$ cat config.mk
export PLATFORM = ihp-sg13g2
export DESIGN_NAME = segdecode_scan_master
export DESIGN_NICKNAME = d
export VERILOG_FILES = /design/src/rtl/segdecode_scan_master.sv
export SDC_FILE = /design/constraint.sdc
export NUM_CORES = 1
export LEC_CHECK = 0
export BUFFER_PORTS_ARGS = -buffer_cell sg13g2_buf_2
export CORE_ASPECT_RATIO = 0.5
export CORE_UTILIZATION = 30
export DETAILED_ROUTE_END_ITERATION = 10
export GPL_TIMING_DRIVEN = 0
export PLACE_DENSITY_LB_ADDON = 0.25
export SKIP_CTS_REPAIR_TIMING = 1
export SYNTH_ARGS = -nofsm -noshare
export SYNTH_HDL_FRONTEND = slang
export SYNTH_SLANG_ARGS = --single-unit
$ cat constraint.sdc
create_clock -name clk -period 2.2 [get_ports clk]
set_clock_uncertainty 0.15 [all_clocks]
set_input_delay 0.44 -clock clk [delete_from_list [all_inputs] [get_ports clk]]
set_output_delay 0.44 -clock clk [all_outputs]
set_load 0.02 [all_outputs]
$ cat src/rtl/segdecode_scan_master.sv
// Frame generator for the segment-decode SPI slave.
// Refreshes four hex digits, one per frame, and scans one key column per frame.
// Each key is debounced over several frames and a press is reported with a pulse.
module segdecode_scan_master #(
    parameter int GAP_CYCLES = 16,  // idle cycles between frames, 2..255
    parameter int DEBOUNCE   = 4    // agreeing samples to change a key, 1..15
) (
    input  logic       clk,
    input  logic       rst_n,
    input  logic       scan_en,
    input  logic       digit_wr,
    input  logic [1:0] digit_addr,
    input  logic [3:0] digit_data,
    output logic       mosi,
    output logic       en,
    input  logic       miso,
    output logic [3:0] key_state,
    output logic       key_valid,
    output logic [1:0] key_code,
    output logic       busy
);

    typedef enum logic [1:0] {
        IDLE  = 2'd0,
        LOAD  = 2'd1,
        SHIFT = 2'd2,
        GAP   = 2'd3
    } state_t;

    localparam logic [7:0] GAP_LAST = 8'(GAP_CYCLES - 1);
    localparam logic [3:0] DEB_MAX  = 4'(DEBOUNCE);

    state_t     state;
    logic [1:0] idx;          // frame index: digit, screen and key column
    logic [2:0] bit_cnt;      // bits already sent in SHIFT
    logic [7:0] gap_cnt;      // cycles already spent in GAP
    logic [7:0] shift_reg;    // remaining frame bits, next bit at [7]
    logic [3:0] digit_q [4];
    logic [3:0] deb_cnt [4];
    logic [7:0] frame;
    logic       raw;

    // Frame layout: column select, screen select, then the hex digit.
    assign frame = {idx, idx, digit_q[idx]};
    // The slave pulls miso low while the selected key column is active.
    assign raw   = ~miso;

    // Digit register file, writable at any time.
    // NOTE: the digit registers are reset so the display comes up blank; this
    // keeps them as plain flops instead of a RAM, which is fine at 16 bits.
    always_ff @(posedge clk or negedge rst_n) begin
        if (!rst_n) begin
            for (int i = 0; i < 4; i++) digit_q[i] <= '0;
        end else if (digit_wr) begin
            digit_q[digit_addr] <= digit_data;
        end
    end

    // Frame sequencer with registered outputs and per-key debounce.
    // NOTE: all state here uses non-blocking assignments so every branch reads
    // the pre-edge values, e.g. the debounce compares against the old key_state.
    always_ff @(posedge clk or negedge rst_n) begin
        if (!rst_n) begin
            state     <= IDLE;
            idx       <= '0;
            bit_cnt   <= '0;
            gap_cnt   <= '0;
            shift_reg <= '0;
            en        <= 1'b0;
            mosi      <= 1'b0;
            busy      <= 1'b0;
            key_valid <= 1'b0;
            key_code  <= '0;
            key_state <= '0;
            for (int i = 0; i < 4; i++) deb_cnt[i] <= '0;
        end else begin
            // key_valid is a single-cycle pulse unless re-raised below.
            key_valid <= 1'b0;
            case (state)
                IDLE: begin
                    if (scan_en) begin
                        state <= LOAD;
                        busy  <= 1'b1;
                    end
                end

                LOAD: begin
                    // Snapshot the frame so later digit writes cannot disturb it.
                    shift_reg <= {frame[6:0], 1'b0};
                    mosi      <= frame[7];
                    en        <= 1'b1;
                    bit_cnt   <= '0;
                    state     <= SHIFT;
                end

                SHIFT: begin
                    if (bit_cnt == 3'd7) begin
                        en      <= 1'b0;
                        mosi    <= 1'b0;
                        gap_cnt <= '0;
                        state   <= GAP;
                    end else begin
                        mosi      <= shift_reg[7];
                        shift_reg <= {shift_reg[6:0], 1'b0};
                        bit_cnt   <= bit_cnt + 3'd1;
                    end
                end

                GAP: begin
                    if (gap_cnt == GAP_LAST) begin
                        // Single miso sample per frame, for key column idx.
                        if (raw != key_state[idx]) begin
                            if (deb_cnt[idx] + 4'd1 == DEB_MAX) begin
                                key_state[idx] <= raw;
                                deb_cnt[idx]   <= '0;
                                if (raw) begin
                                    key_valid <= 1'b1;
                                    key_code  <= idx;
                                end
                            end else begin
                                deb_cnt[idx] <= deb_cnt[idx] + 4'd1;
                            end
                        end else begin
                            deb_cnt[idx] <= '0;
                        end
                        idx <= idx + 2'd1;
                        if (scan_en) begin
                            state <= LOAD;
                        end else begin
                            state <= IDLE;
                            busy  <= 1'b0;
                        end
                    end else begin
                        gap_cnt <= gap_cnt + 8'd1;
                    end
                end

                default: begin
                    state <= IDLE;
                    busy  <= 1'b0;
                end
            endcase
        end
    end

endmodule

==> metrics.txt <==
final wirelength=roughly 10 mm; max-slew violations=0; Avg Inst Size Synth=about 19 um^2; Max clock buf depth=2; largest registers=deb_cnt: 16 flops, digit_q: 16 flops, gap_cnt: 8 flops; Die X=229.5 um; total gr overflow=0; CP Depth=9; minimum clock period=between 1.5 and 2 ns; DRC violations left=0; max-fanout violation count=1; normalized max-slew margin=83.39%; first-pass GRT wire length=~16 mm; Worst Setup End Kind=register; crit path DAT=1.74 ns; Buf/Inv on CP=5; status=finished, violations left; Num CTS Buffers=17; Tap Cells=0; Pre-antenna DRT Iters=4; CP max FO=8; RSZ-0062 raised after global routing=false; drt via density=roughly 6.6; r2r setup slk=~0.47 ns; final setup TNS=0 ns; die area=between 30000 and 40000 um^2; Leakage Power=771.9 nW; area grow syn2layout=19.47%; CTS tree=done; flops & latches, synth=64; Top cell by count, worst path=buf_1; PortBufs=20; slowest stage delay, CP=around 0.19 ns; routability-driven placement congestion ratio=around 0.44; Clock Sinks=64; Syn. warnings=1; non-filler instance count after layout=approximately 350; post-route cell area=around 6800 um^2; Worst Hold Class=reg2reg; Setup CP Type=reg2reg; largest net degree at the start of global routing=17; CTS clk-pin slew, worst paths=0.03 ns; H-tree levels=4; share of layout cells above drive strength 1=between 10% and 20%; CP delay by family, top=buffers and inverters; initial antenna violation count=0; period utilization=between 70 and 80%; Clock Root Buffer=buf_8; Startpoint Class=register; Vias=around 2.3k; CP max stage cell=buf_1; CP startpoint=state[1]$_DFFE_PN0P_; failing checks=fanout limit; flip-flop and latch area=around 3100 um^2; Mapped Cells=between 200 and 300; crit path to=deb_cnt[8]$_DFFE_PN0P_; setup violators final=0; antenna viol nets, final=0; FMAX=between 500 and 600 MHz; placement-stage cell area=6031 um^2; core area=about 18000 um^2; Cells after DPL=~340; worst IR drop on VDD=approximately 4800 uV; Detail Placement HPWL=about 7.5 mm; Initial Util=a little under a third; Main synth FF type=dfrbpq_1; Die Y=132.3 um; I/O Pins=21; diode count=0; GRT Total Usage=4.707%; hold path cells=2; DRC violation total after the first TritonRoute iteration=158; DR WL/cell=just under 30 um; CP required=about 2.2 ns; sequential fraction of the synthesis area=between 50% and 60%; max_cap viols=0; fill cell count=around 1.1k; Pwr Total=between 4 and 5 mW; Synth cell types=28; r2r worst-path depth=9; later-pin clock latency in the skew report=0.29 ns; final hold vios=0; CP cell instances=buf_1 -> buf_1 -> nand2_1 -> nor3_2 -> buf_1 -> nand3_1 -> buf_2 -> buf_1 -> o21ai_1; PwrDens=roughly 730 nW/um^2; Worst-Margin Slew=0.4164 ns; area occupied by multi-input gates=2350 um^2; # rows=25; Worst R2R Start=state[1]$_DFFE_PN0P_; worst reg2reg path endpoint=deb_cnt[8]$_DFFE_PN0P_; vias in the first global route=between 2k and 2.5k; # nets final=about 370; Syn Nets=between 300 and 400; Mapped Area=5675 um^2
==> synthesized netlist by cell type, types with 8 or more instances <==
| master | count | share of area [%] |
|---|---|---|
| nor2_1 | 10 | 1.3 |
| a21oi_1 | 9 | 1.4 |
| mux2_1 | 22 | 7.0 |
| buf_1 | 8 | 1.0 |
| inv_1 | 9 | 0.86 |
| nand2_1 | 40 | 5.1 |
| dfrbpq_1 | 64 | 55 |
| mux4_1 | 9 | 6.0 |
| o21ai_1 | 45 | 7.2 |
| nand2b_1 | 12 | 1.9 |
| nand3_1 | 14 | 2.2 |
==> worst min path at each step <==
stage | startpoint | end | slack [ns]
finish | deb_cnt[13]$_DFFE_PN0P_ | deb_cnt[13]$_DFFE_PN0P_ | 0.13
global placement | deb_cnt[4]$_DFFE_PN0P_ | deb_cnt[4]$_DFFE_PN0P_ | 0.12
global route | miso | key_valid$_DFF_PN0_ | 0.14
CTS | deb_cnt[13]$_DFFE_PN0P_ | deb_cnt[13]$_DFFE_PN0P_ | 0.14
detailed placement | deb_cnt[13]$_DFFE_PN0P_ | deb_cnt[13]$_DFFE_PN0P_ | 0.13
floorplan | deb_cnt[11]$_DFFE_PN0P_ | deb_cnt[11]$_DFFE_PN0P_ | 0.11
==> worst min-delay path: stages (launching register included) <==
cell	delay (ns)
dfrbpq_1	0.17
nand2_1	0.03
o21ai_1	0.04
==> per-stage QoR <==
step	hold slack (ns)	setup WS, ns	utilization, %
finish	0.1344	0.4684	37.00
global placement	0.1217	0.5635	31.96
floorplan	0.1122	0.8194	-
global route	0.1398	0.3174	37.00
detailed placement	0.1270	0.4815	32.91
CTS	0.1351	0.4598	37.00
==> where the power goes <==
part	internal [mW]	switching [mW]
clock network	1.09	0.409
registers	2.05	0.154
logic	0.582	0.680
==> routing by layer <==
metal | vias to the layer above | GRT usage, % | routed length, um
Metal1 | 1223 | - | -
Metal2 | 1108 | 11.95 | 5756
Metal3 | 14 | 7.352 | 4359
Metal4 | 0 | 0 | 57
Metal5 | - | 0 | 0
==> cells by family after synthesis <==
kind of cell,count (synthesis),share of synthesized area [%]
buffers and inverters,23,3.357
multiplexers,31,13.08
flip-flops,64,55.24
XOR/XNOR,10,2.558
AO/OA/AOI/OAI,59,9.717
AND/OR/NAND/NOR,105,16.05
==> cell usage in the layout, fill, tap and decap left out, types with 3 or more instances in the layout <==
cell	Yosys	routed
dfrbpq_1	64	64
xnor2_1	6	6
mux4_1	9	9
buf_2	4	24
o21ai_1	45	45
nor4_1	3	3
nand2_1	40	40
a22oi_1	3	3
nand4_1	6	6
nor2_1	10	10
nand2b_1	12	12
or2_1	4	4
inv_1	9	9
mux2_1	22	22
nor3_1	5	5
buf_1	8	32
nand3_1	14	14
xor2_1	4	4
buf_8	2	3
buf_16	0	16
a21oi_1	9	9
==> area by class of cell <==
type | count | area share, %
sequential | 64 | 46.24
clock buffer | 17 | 11.05
timing repair buffer | 44 | 5.245
buffer | 14 | 2.087
multi-input combinational | 205 | 34.65
inverter | 9 | 0.7225
Power figures use the tool's default switching activity.
